### src/rtl/gray_pkg.sv
// -----------------------------------------------------------------------------
// gray_pkg
// Stateless binary <-> Gray converters shared by the Gray counter.
//
// Both functions work on a fixed GRAY_MAX_W-bit container. Callers zero-extend
// their narrower operand into the container and truncate the result back to
// their own width. Zero upper bits do not change either conversion:
//   - b2g: the zero MSBs shift into zeros.
//   - g2b: each binary bit is the XOR of all Gray bits at or above it, and
//     zeros contribute nothing.
// Callers therefore never need to mask.
// -----------------------------------------------------------------------------
package gray_pkg;

    localparam int GRAY_MAX_W = 64;

    // Binary to reflected Gray code.
    function automatic logic [GRAY_MAX_W-1:0] b2g(input logic [GRAY_MAX_W-1:0] b);
        return b ^ (b >> 1);
    endfunction

    // Reflected Gray code to binary: b[N-1] = g[N-1], b[i] = b[i+1] ^ g[i].
    function automatic logic [GRAY_MAX_W-1:0] g2b(input logic [GRAY_MAX_W-1:0] g);
        logic [GRAY_MAX_W-1:0] b;
        b = '0;
        b[GRAY_MAX_W-1] = g[GRAY_MAX_W-1];
        for (int i = GRAY_MAX_W - 2; i >= 0; i--) begin
            b[i] = b[i+1] ^ g[i];
        end
        return b;
    endfunction

endpackage

### src/rtl/gray_counter.sv
// -----------------------------------------------------------------------------
// gray_counter
// Registered Gray-code counter intended as a CDC FIFO pointer source. It keeps a
// binary count and a Gray copy, and drives both straight from flops. The Gray
// flops are loaded with the Gray code of the *next* binary value, so they change
// exactly one bit per step and can be synchronized safely into another domain.
// A Gray value can be loaded synchronously, for example to re-seed from a
// synchronized remote pointer.
//
// Parameters:
//   DATA_WIDTH  counter width, 1 .. gray_pkg::GRAY_MAX_W (default 16)
//
// Ports:
//   clk        rising-edge clock
//   resetn     asynchronous active-low reset; clears bin, gray and wrap
//   en         advance the count by one this cycle
//   load       synchronous load; takes priority over en
//   load_gray  Gray-coded value captured when load=1
//   dir        (GRAY_COUNTER_DOWN_EN only) 0 = count up, 1 = count down
//   gray       registered Gray code of the count
//   bin        registered binary count
//   wrap       registered one-cycle pulse on terminal->0 (up) or 0->terminal (down)
//
// Optional build macro:
//   GRAY_COUNTER_DOWN_EN  adds the dir port and down counting. When it is not
//                         defined, the counter counts up only.
// -----------------------------------------------------------------------------
module gray_counter
    import gray_pkg::*;
#(
    parameter int DATA_WIDTH = 16
) (
    input  logic                  clk,
    input  logic                  resetn,
    input  logic                  en,
    input  logic                  load,
    input  logic [DATA_WIDTH-1:0] load_gray,
`ifdef GRAY_COUNTER_DOWN_EN
    input  logic                  dir,
`endif
    output logic [DATA_WIDTH-1:0] gray,
    output logic [DATA_WIDTH-1:0] bin,
    output logic                  wrap
);

    localparam logic [DATA_WIDTH-1:0] ONE_V = DATA_WIDTH'(1'b1);

    logic [DATA_WIDTH-1:0] bin_r;
    logic [DATA_WIDTH-1:0] gray_r;
    logic                  wrap_r;

    logic                  down_s;
    logic [DATA_WIDTH-1:0] step_bin_s;
    logic                  step_wrap_s;
    logic [GRAY_MAX_W-1:0] step_ext_s;
    logic [GRAY_MAX_W-1:0] load_ext_s;
    logic [DATA_WIDTH-1:0] step_gray_s;
    logic [DATA_WIDTH-1:0] load_bin_s;
    logic [DATA_WIDTH-1:0] bin_nxt_s;
    logic [DATA_WIDTH-1:0] gray_nxt_s;
    logic                  wrap_nxt_s;

    // Count direction: fixed to up unless the down option is built in.
    always_comb begin
        down_s = 1'b0;
`ifdef GRAY_COUNTER_DOWN_EN
        down_s = dir;
`endif
    end

    // Next binary value for a counting step, and whether that step wraps.
    always_comb begin
        step_bin_s  = bin_r;
        step_wrap_s = 1'b0;
        if (down_s) begin
            step_bin_s  = bin_r - ONE_V;
            step_wrap_s = ~|bin_r;
        end else begin
            step_bin_s  = bin_r + ONE_V;
            step_wrap_s = &bin_r;
        end
    end

    // Convert the stepped binary value to Gray, and the loaded Gray value to
    // binary. Each operand is zero-extended into the package's wide container.
    always_comb begin
        step_ext_s                   = '0;
        step_ext_s[DATA_WIDTH-1:0]   = step_bin_s;
        load_ext_s                   = '0;
        load_ext_s[DATA_WIDTH-1:0]   = load_gray;
        step_gray_s                  = DATA_WIDTH'(b2g(step_ext_s));
        load_bin_s                   = DATA_WIDTH'(g2b(load_ext_s));
    end

    // Select the next state with priority load > en > hold.
    // On a load, the Gray flops take load_gray as given rather than a
    // recomputed value.
    always_comb begin
        bin_nxt_s  = bin_r;
        gray_nxt_s = gray_r;
        wrap_nxt_s = 1'b0;
        if (load) begin
            bin_nxt_s  = load_bin_s;
            gray_nxt_s = load_gray;
            wrap_nxt_s = 1'b0;
        end else if (en) begin
            bin_nxt_s  = step_bin_s;
            gray_nxt_s = step_gray_s;
            wrap_nxt_s = step_wrap_s;
        end else begin
            bin_nxt_s  = bin_r;
            gray_nxt_s = gray_r;
            wrap_nxt_s = 1'b0;
        end
    end

    // State and output registers, cleared asynchronously by resetn.
    always_ff @(posedge clk or negedge resetn) begin
        if (!resetn) begin
            bin_r  <= '0;
            gray_r <= '0;
            wrap_r <= 1'b0;
        end else begin
            bin_r  <= bin_nxt_s;
            gray_r <= gray_nxt_s;
            wrap_r <= wrap_nxt_s;
        end
    end

    assign bin  = bin_r;
    assign gray = gray_r;
    assign wrap = wrap_r;

endmodule

### config.mk
export PLATFORM = ihp-sg13g2
export DESIGN_NAME = gray_counter
export DESIGN_NICKNAME = d
export VERILOG_FILES = /design/src/rtl/gray_pkg.sv /design/src/rtl/gray_counter.sv
export SDC_FILE = /design/constraint.sdc
export NUM_CORES = 1
export LEC_CHECK = 0
export ABC_CLOCK_PERIOD_IN_PS = 3000
export BUFFER_PORTS_ARGS = -buffer_cell sg13g2_buf_2
export CAP_MARGIN = 0
export CORE_MARGIN = 20
export CORE_UTILIZATION = 55
export DETAILED_ROUTE_END_ITERATION = 7
export PLACE_DENSITY = 0.8
export SYNTH_ARGS = -nofsm -noshare
export SYNTH_HDL_FRONTEND = slang
export SYNTH_SLANG_ARGS = --single-unit
### constraint.sdc
create_clock -name clk -period 3 [get_ports clk]
set_clock_uncertainty 0.15 [all_clocks]
set_input_delay 0.3 -clock clk [delete_from_list [all_inputs] [get_ports clk]]
set_output_delay 0.3 -clock clk [all_outputs]
set_load 0.05 [all_outputs]
==> impl_metrics.env, run 1 <==
export IMPL_synth_top_cell_by_area="dfrbpq_1"
export IMPL_portBuffers=52
export IMPL_grt_pass1_vias=2294
export IMPL_rsz0062_at_grt="no"
export IMPL_yosysWarnings=1
export IMPL_crit_buf_inv=1
export IMPL_postSynthAreaPerCell_sq_um=15.7
export IMPL_pin_count=53
export IMPL_peakVddDrop_uv=2670
export IMPL_die_h_microns=129
export IMPL_ys_seq_area_share_pct=35.8
export IMPL_worstMarginPinSlew_ps=329
export IMPL_crit_type="flip-flop to flip-flop"
export IMPL_num_rows=22
export IMPL_post_drt_wl_per_cell_microns=26.1
export IMPL_fin_crit_ps=1660
export IMPL_synth_most_common_cell="xnor2_1"
export IMPL_areaGrowthSynthToFinish_pct=14.8
export IMPL_critPathMostFrequentCell="mux2_1"
export IMPL_maxSlewViolCount=0
export IMPL_dr_pass1_iters=4
export IMPL_maxCapViolCount=0
export IMPL_h_tree_depth=3
export IMPL_worst_slack_ps=1340
export IMPL_core_area_sq_mm=0.00738
export IMPL_die_w_microns=129
export IMPL_dp_slack_ps=1260
export IMPL_yosys_top_cells_count="xnor2_1, dfrbpq_1, mux2_1, nand2_1, a21oi_1"
export IMPL_cp_end_kind="flip-flop"
export IMPL_vias=2228
export IMPL_crit_required_ps=2950
export IMPL_cts_resized=0
export IMPL_clock_path_buffers=2
export IMPL_fill_cells=370
export IMPL_wirelength_microns=9100
export IMPL_ctsHoldBuffers=0
export IMPL_clk_latency_ps=220
export IMPL_cpPeakStageDelay_ps=280
export IMPL_postCtsSetupBuffers=0
export IMPL_synth_seq_cells=32
export IMPL_cts_made_buffers=9
export IMPL_drive_above_1_share_pct=19.8
export IMPL_grt_use_total_pct=7.63
export IMPL_status="completed"
export IMPL_gp_congestion=0.491
export IMPL_p_leak_nw=176
export IMPL_antenna_cells=0
export IMPL_crit_arrival_ps=1610
export IMPL_hold_ws_ps=124
export IMPL_worstHoldPathType="input pin to flip-flop"
export IMPL_hpwl_microns=7290
export IMPL_netlist_instances=279
export IMPL_fp_dieArea_sq_mm=0.0167
export IMPL_fmax_ghz=0.602
export IMPL_ant_nets=0
export IMPL_root_buffer="buf_4"
export IMPL_viasPerCell=6.40
export IMPL_synth_flop_cell="dfrbpq_1"
export IMPL_final_nets=370
export IMPL_grt_pass1_wl_microns=14200
export IMPL_fin_tns_setup_ps=0
export IMPL_p_per_area_mw_per_mm2=318
export IMPL_synthesis_area_sq_mm=0.00438
export IMPL_cts_sinks=32
export IMPL_ys_top_cells_by_area="dfrbpq_1, xnor2_1, mux2_1"
export IMPL_grt_overflow=0
export IMPL_crit_family="simple AND/OR/NAND/NOR gates"
export IMPL_clk_pin_slew_worst_paths_ps=40
export IMPL_cts_tree="built"
export IMPL_fin_crit_sh_pct=55.4
export IMPL_slew_headroom_pct=86.9
export IMPL_synthesis_nets=299
export IMPL_drt_initial_drc_count=149
export IMPL_fanout_violations=0
export IMPL_setup_viol=0
export IMPL_tap_cell_count=0
export IMPL_drc_errors=0
export IMPL_grt_antenna_before_repair=0
export IMPL_synthDistinctLibCells=31
export IMPL_cp_slowest_cell="dfrbpq_1"
export IMPL_crit_fanout=8
export IMPL_start_kind="flip-flop"
export IMPL_hold_viol_final=0
export IMPL_start_util_pct=59.3
export IMPL_grt_start_max_net_pins=9
export IMPL_synth_top_area_share_pct=35.8
export IMPL_crit_chain="nand4_1 > nor3_2 > buf_1 > a21oi_1 > xnor2_1 > mux2_1 > mux2_1"
[registers in the layout, summed over array words and instances (netlist names)]
| register | flops |
|---|---|
| wrap | 1 |
| bin | 15 |
| gray | 16 |
[metrics by stage]
stage                     instance area, sq um  utilization (%)  instances  total power (W)
final                                     5030             68.1        348          0.00160
after global routing                      5030             68.1        348          0.00167
after CTS                                 5030             68.1        348          0.00161
after detailed placement                  4900             66.3        339          0.00140
after global placement                    4900             66.3        339          0.00138
after floorplan                           4380                -        279          0.00122
[cells by family after synthesis]
family	count (synthesis)	synth area share [%]
buf+inv	18	3.07
xor+xnor	46	15.2
mux	28	11.6
simple gates	103	22.2
flops	32	35.8
compound gates	52	12.1
[worst paths after layout]
kind | start | end | slack (ps) | depth (start not counted)
hold / removal | load_gray[15] | gray[15]$_DFFE_PN0P_ | 120 | 3
setup reg to reg | bin[2]$_DFFE_PN0P_ | gray[10]$_DFFE_PN0P_ | 1340 | 7
hold reg to reg | bin[14]$_DFFE_PN0P_ | wrap$_DFF_PN0_ | 200 | 2
min in group asynchronous | resetn | gray[2]$_DFFE_PN0P_ | 160 | 1
max in group asynchronous | resetn | gray[5]$_DFFE_PN0P_ | 2060 | 3
setup / recovery | bin[2]$_DFFE_PN0P_ | gray[10]$_DFFE_PN0P_ | 1340 | 7
[power by group]
group | internal, W | switching (W) | total (W)
Combinational | 0.000242 | 0.000372 | 0.000613
Sequential | 0.000701 | 0.0000760 | 0.000777
Clock | 0.000109 | 0.0000976 | 0.000207
Total | 0.00105 | 0.000545 | 0.00160
[worst min-delay path, cell delays in order]
cell and delay, ps:
buf_2 70, nand2_1 40, o21ai_1 40
[layer usage]
| metal | track usage, % | wire length [microns] | vias up |
|---|---|---|---|
| Metal4 | 0 | 256 | 0 |
| Metal3 | 11.4 | 3790 | 52 |
| Metal2 | 20.2 | 5050 | 1022 |
| Metal5 | 0 | 0 | - |
| Metal1 | - | - | 1154 |
[cell usage in the layout, fill, tap and decap left out]
cell type  instances
buf_2             52
xnor2_1           34
dfrbpq_1          32
mux2_1            27
nand2_1           24
buf_1             22
a21oi_1           21
o21ai_1           19
nor2_1            17
nand3_1           13
xor2_1            12
buf_4              9
and2_1             7
nand2b_1           7
nor3_1             7
nand4_1            5
and4_1             5
a21o_1             5
or4_1              5
inv_1              4
nor4_1             4
a221oi_1           4
a21oi_2            3
nand3b_1           3
nor3_2             1
and3_1             1
or2_2              1
or2_1              1
or3_2              1
nor4_2             1
mux2_2             1
[area by class of cell]
| type | instances | area (sq um) | share of cell area, % |
|---|---|---|---|
| inverters | 4 | 21.8 | 0.433 |
| multi-input cells | 229 | 2680 | 53.2 |
| clock buffers | 9 | 131 | 2.60 |
| flip-flops and latches | 32 | 1570 | 31.2 |
| repair buffers | 74 | 631 | 12.6 |
(Power assumes the default switching activity.)
==> run 2: changes to the inputs <==
Settings changed: ABC_AREA set to 1, ABC_CLOCK_PERIOD_IN_PS 3000 to 1400, CORE_UTILIZATION 55 to 50, PLACE_DENSITY 0.8 to 0.78.
Clock period 3 ns to 1.4 ns, I/O delays scaled along.
==> run 2 against run 1 <==
Effect of this change:
- the run now ends with setup timing unresolved
- combinational power up 76%
- clock-buffer cell count up 5
- clock power up 150%
- final area up 19%
- via count up 35%
- worst hold slack worse by 110 ps
- register-to-register slack worse by 2000 ps
- critical endpoint is now bin[0]$_DFFE_PN0P_
==> impl_metrics.env, run 2 <==
export IMPL_cts_tree="built"
export IMPL_cpPeakStageDelay_ps=170
export IMPL_synth_top_area_share_pct=41.4
export IMPL_intPower_w=0.00208
export IMPL_multiInputGateArea_sq_mm=0.00204
export IMPL_fin_crit_sh_pct=178
export IMPL_setup_viol=27
export IMPL_antenna_cells=0
export IMPL_routedLengthmetal2_microns=5950
export IMPL_final_nets=530
export IMPL_wirelength_microns=12000
export IMPL_crit_type="input pin to flip-flop"
export IMPL_grt_use_total_pct=10.4
export IMPL_drt_initial_drc_count=251
export IMPL_slew_headroom_pct=90.2
export IMPL_peakVddDrop_uv=6100
export IMPL_final_common_cell="buf_1"
export IMPL_cts_sinks=32
export IMPL_hpwl_microns=7260
export IMPL_fp_dieArea_sq_mm=0.0161
export IMPL_pin_count=53
export IMPL_core_area_sq_mm=0.00719
export IMPL_worstHoldPathType="input pin to flip-flop"
export IMPL_layout_common_cells="buf_1, buf_2, nand3_1, nand2_2, inv_1"
export IMPL_synth_flop_cell="dfrbpq_1"
export IMPL_crit_arrival_ps=2450
export IMPL_crit_required_ps=1370
export IMPL_p_sw_w=0.000974
export IMPL_regArea_sq_mm=0.00157
export IMPL_ys_seq_area_share_pct=41.4
export IMPL_drive_above_1_share_pct=28.5
export IMPL_die_w_microns=127
export IMPL_worst_slack_ps=-1090
export IMPL_die_h_microns=127
export IMPL_maxCapViolCount=0
export IMPL_power_w=0.00306
export IMPL_synth_most_common_cell="nand3_1"
export IMPL_synth_seq_cells=32
export IMPL_fin_crit_ps=2490
export IMPL_synthesis_area_sq_mm=0.00379
export IMPL_maxSlewViolCount=0
export IMPL_switching_share_pct=31.9
export IMPL_h_tree_depth=3
export IMPL_worstMarginPinSlew_ps=245
export IMPL_areaGrowthSynthToFinish_pct=57.5
export IMPL_synth_top_cell_by_area="dfrbpq_1"
export IMPL_yosysWarnings=1
export IMPL_grt_start_max_net_pins=9
export IMPL_drc_errors=0
export IMPL_design_area_sq_mm=0.00596
export IMPL_dp_slack_ps=-996
export IMPL_start_util_pct=52.7
export IMPL_p_per_area_mw_per_mm2=513
export IMPL_cp_slowest_cell="nand3_1"
export IMPL_num_rows=22
export IMPL_grt_antenna_before_repair=0
export IMPL_p_clk_share_pct=16.7
export IMPL_cp_end_kind="flip-flop"
export IMPL_fill_cells=266
export IMPL_postSynthAreaPerCell_sq_um=13.2
export IMPL_netlist_instances=286
export IMPL_clk_pin_slew_worst_paths_ps=40
export IMPL_root_buffer="buf_4"
export IMPL_synthDistinctLibCells=22
export IMPL_tap_cell_count=0
export IMPL_hold_ws_ps=13.7
export IMPL_ys_top_cells_by_area="dfrbpq_1, nand3_1, a22oi_1"
export IMPL_placed_area_sq_mm=0.00497
export IMPL_grt_pass1_wl_microns=18800
export IMPL_crit_fanout=3
export IMPL_grt_pass1_vias=3021
export IMPL_start_kind="input pin"
export IMPL_clock_path_buffers=2
export IMPL_synthesis_nets=306
export IMPL_post_drt_wl_per_cell_microns=23.3
export IMPL_critPathMostFrequentCell="nand2_2"
export IMPL_yosys_top_cells_count="nand3_1, inv_1, nand2_1, dfrbpq_1, a22oi_1"
export IMPL_vias=3015
export IMPL_fanout_violations=0
export IMPL_dr_pass1_iters=5
export IMPL_fmax_ghz=0.402
export IMPL_largest_reg_flops=16
export IMPL_viasPerCell=5.88
export IMPL_wl_metal3_microns=4650
export IMPL_combPwrFrac_pct=35.4
export IMPL_seq_power_share_pct=47.8
export IMPL_gp_congestion=0.495
export IMPL_rsz0062_at_grt="yes"
export IMPL_grt_overflow=0
export IMPL_hold_viol_final=0
export IMPL_status="complete, but fails checks"
export IMPL_wl_metal4_microns=1350
export IMPL_portBuffers=52
export IMPL_violations="setup timing"
export IMPL_cts_made_buffers=9
export IMPL_p_leak_nw=130
export IMPL_ant_nets=0
export IMPL_final_util_pct=83.0
export IMPL_clk_latency_ps=230
## run 2: final cells by class
class,count,share of cell area [%]
repair buffers,222,31.7
inverters,45,4.84
flip-flops and latches,32,26.4
multi-input cells,200,34.3
clock buffers,14,2.80
## run 2: routing by layer
metal	track usage, %	vias up	share of wire, %
Metal5	0	-	0.033
Metal4	1.72	2	11
Metal3	14.0	211	39
Metal2	28.2	1360	50
Metal1	-	1442	-
## run 2: kinds of logic after synthesis
logic type | share of synthesized area [%]
buffers and inverters | 8.58
AOI/OAI and AO/OA | 16.2
and+or+nand+nor | 29.6
DFF | 41.4
xor gates and xnor gates | 4.22
## run 2: final timing paths
path / from / endpoint / slack, ps / depth (start not counted)
setup / recovery: load_gray[15] / bin[0]$_DFFE_PN0P_ / -1090 / 26
hold / removal: load_gray[5] / gray[5]$_DFFE_PN0P_ / 10 / 3
setup reg to reg: bin[1]$_DFFE_PN0P_ / bin[14]$_DFFE_PN0P_ / -640 / 21
hold reg to reg: gray[1]$_DFFE_PN0P_ / gray[1]$_DFFE_PN0P_ / 140 / 2
max in group asynchronous: resetn / gray[10]$_DFFE_PN0P_ / 760 / 2
min in group asynchronous: resetn / bin[4]$_DFFE_PN0P_ / 40 / 1
## run 2: metrics by stage
stage	std cells	setup TNS (ps)
finish	513	-15180
global route	513	-18880
CTS	529	-11450
detailed placement	426	-12520
global placement	426	-10670
floorplan	286	-9080
## run 2: power by group through the flow
stage                     registers, W  logic (W)  clock network [W]
final                          0.00146    0.00108           0.000511
after global routing           0.00147    0.00117           0.000558
after floorplan                0.00171   0.000318                  0
after CTS                      0.00146    0.00102           0.000514
after global placement         0.00146   0.000878                  0
after detailed placement       0.00147   0.000896                  0
## run 2: what timing repair did
item	4_1_cts	5_1_grt
hold buffers	2	0
pin swaps	45	45
setup endpoints to repair	27	29
gates cloned	0	0
resized for setup	28	32
endpoints found under the hold margin	2	0
setup buffers	108	23
## run 2: worst max-delay path, delay by kind of cell
kind | cells | cell delay, ps
AND/OR/NAND/NOR | 23 | 2150
buffers and inverters | 3 | 180
==> run 3: changes to the inputs <==
Settings changed: REMOVE_ABC_BUFFERS set to 1.
==> run 3 against run 2 <==
Effect of this change:
- the run still ends with setup timing unresolved
- final cell count is 11% lower
- wire length fell by 16%
- worst hold slack better by 4.5 ps
- final area fell by 8.4%
- clock-buffer cell count shrank 5
- combinational power shrank 10%
- critical path depth decreased by 3
- fmax grew 11%
- critical endpoint is now bin[1]$_DFFE_PN0P_
- highest routed layer is now Metal4
==> impl_metrics.env, run 3 (same netlist as run 2, synthesis figures left out) <==
export IMPL_placed_cells=424
export IMPL_highest_layer="Metal4"
export IMPL_grt_antenna_before_repair=0
export IMPL_cp_end_kind="flip-flop"
export IMPL_setup_viol=27
export IMPL_cts_sinks=32
export IMPL_h_tree_depth=3
export IMPL_dr_pass1_iters=4
export IMPL_wl_metal4_microns=714
export IMPL_worst_slack_ps=-835
export IMPL_drive_above_1_share_pct=28.9
export IMPL_peakVddDrop_uv=4950
export IMPL_cpPeakStageDelay_ps=170
export IMPL_cts_made_buffers=9
export IMPL_fin_crit_ps=2240
export IMPL_pin_count=53
export IMPL_layout_common_cells="buf_1, buf_2, nand3_1, inv_1, dfrbpq_1"
export IMPL_portBuffers=52
export IMPL_core_area_sq_mm=0.00719
export IMPL_critPathMostFrequentCell="nand3_1"
export IMPL_wirelength_microns=10100
export IMPL_fmax_ghz=0.447
export IMPL_wl_metal3_microns=3930
export IMPL_areaGrowthSynthToFinish_pct=44.2
export IMPL_viasPerCell=5.66
export IMPL_crit_required_ps=1340
export IMPL_fanout_violations=0
export IMPL_grt_use_total_pct=8.55
export IMPL_start_util_pct=52.7
export IMPL_maxSlewViolCount=0
export IMPL_tap_cell_count=0
export IMPL_rsz0062_at_grt="yes"
export IMPL_crit_type="input pin to flip-flop"
export IMPL_num_rows=22
export IMPL_antenna_cells=0
export IMPL_violations="setup timing"
export IMPL_die_h_microns=127
export IMPL_vias=2586
export IMPL_fin_crit_sh_pct=160
export IMPL_gp_congestion=0.507
export IMPL_die_w_microns=127
export IMPL_drt_initial_drc_count=216
export IMPL_crit_chain="buf_16 > inv_8 > nand2_2 > nand3_1 > nand2_2 > nand2_2 > nand3_1 > nand3_1 > nand3_1 > nand2_2 > nand2_2 > nand3_1 > nand3_1 > nand2_2 > nand2_2 > nand3_1 > nand3_1 > nand2_2 > nand2_2 > nand3_1 > nand3_1 > buf_1 > a22oi_1"
export IMPL_grt_pass1_wl_microns=15100
export IMPL_dp_slack_ps=-994
export IMPL_crit_family="simple AND/OR/NAND/NOR gates"
export IMPL_start_kind="input pin"
export IMPL_worstHoldPathType="input pin to flip-flop"
export IMPL_grt_start_max_net_pins=9
export IMPL_maxCapViolCount=0
export IMPL_drc_errors=0
export IMPL_crit_buf_inv=3
export IMPL_worstMarginPinSlew_ps=217
export IMPL_final_common_cell="buf_1"
export IMPL_grt_overflow=0
export IMPL_ant_nets=0
export IMPL_status="complete, but fails checks"
export IMPL_post_drt_wl_per_cell_microns=22.1
export IMPL_p_leak_nw=146
export IMPL_r2r_slack_ps=-590
export IMPL_crit_arrival_ps=2170
export IMPL_fill_cells=332
export IMPL_root_buffer="buf_4"
export IMPL_cp_slowest_cell="nand3_1"
export IMPL_hpwl_microns=7400
export IMPL_power_w=0.00288
export IMPL_crit_fanout=3
export IMPL_clk_latency_ps=220
export IMPL_clock_path_buffers=2
export IMPL_p_per_area_mw_per_mm2=528
export IMPL_cts_tree="built"
export IMPL_largest_reg_flops=16
export IMPL_clk_pin_slew_worst_paths_ps=40
export IMPL_grt_pass1_vias=2476
export IMPL_fin_cells=457
export IMPL_final_nets=479
export IMPL_fp_dieArea_sq_mm=0.0161
export IMPL_routedLengthmetal2_microns=5440
export IMPL_slew_headroom_pct=91.4
export IMPL_hold_viol_final=0
## run 3: worst register-to-register path, delay by kind of cell (launching register included)
kind / cells / stage delay (ps)
AO/OA/AOI/OAI: 1 / 100
AND/OR/NAND/NOR: 12 / 980
flip-flops: 1 / 200
XOR/XNOR: 1 / 100
buffers and inverters: 7 / 340
## run 3: routing by layer
metal,track usage [%],up-vias
Metal1,-,1330
Metal2,23.2,1117
Metal3,12.3,139
Metal4,0.0890,0
Metal5,0,-
## run 3: per-stage QoR
| stage | hold WS (ps) | cell area [sq um] | util, % | TNS, ps |
|---|---|---|---|---|
| 6_report | 18.2 | 5460 | 76.0 | -12370 |
| 5_1_grt | 13.9 | 5460 | 76.0 | -14940 |
| 4_1_cts | 3.63 | 5360 | 74.6 | -11250 |
| 3_5_place_dp | 131 | 4880 | 67.9 | -13860 |
| 3_3_place_gp | 132 | 4880 | 67.9 | -12350 |
| 2_1_floorplan | 68.6 | 3710 | - | -14930 |
## run 3: worst paths after layout
check                                     from                   end  cells past startpoint
setup / recovery                 load_gray[14]    bin[1]$_DFFE_PN0P_                     23
hold / removal                    load_gray[5]   gray[5]$_DFFE_PN0P_                      3
setup reg to reg            bin[1]$_DFFE_PN0P_  gray[14]$_DFFE_PN0P_                     21
hold reg to reg            gray[1]$_DFFE_PN0P_   gray[1]$_DFFE_PN0P_                      2
max in group asynchronous               resetn   gray[4]$_DFFE_PN0P_                      3
min in group asynchronous               resetn    bin[7]$_DFFE_PN0P_                      2
## run 3: cell type report
| class | instances | area [sq um] | area share (%) |
|---|---|---|---|
| repair buffers | 171 | 1460 | 26.7 |
| multi-input cells | 200 | 2010 | 36.8 |
| clock buffers | 9 | 131 | 2.39 |
| inverters | 45 | 292 | 5.35 |
| flip-flops and latches | 32 | 1570 | 28.8 |
## run 3: power by group
part | switching [W] | internal (W) | total, W
registers | 0.0000547 | 0.00140 | 0.00146
logic | 0.000628 | 0.000344 | 0.000972
clock network | 0.000218 | 0.000235 | 0.000453
## run 3: what timing repair did
| action | CTS | global route |
|---|---|---|
| hold endpoints to repair | 3 | 2 |
| setup buffers | 25 | 11 |
| hold buffers | 2 | 1 |
| setup endpoints to repair | 27 | 27 |
| gates resized for setup | 30 | 29 |
| pin swaps | 40 | 30 |
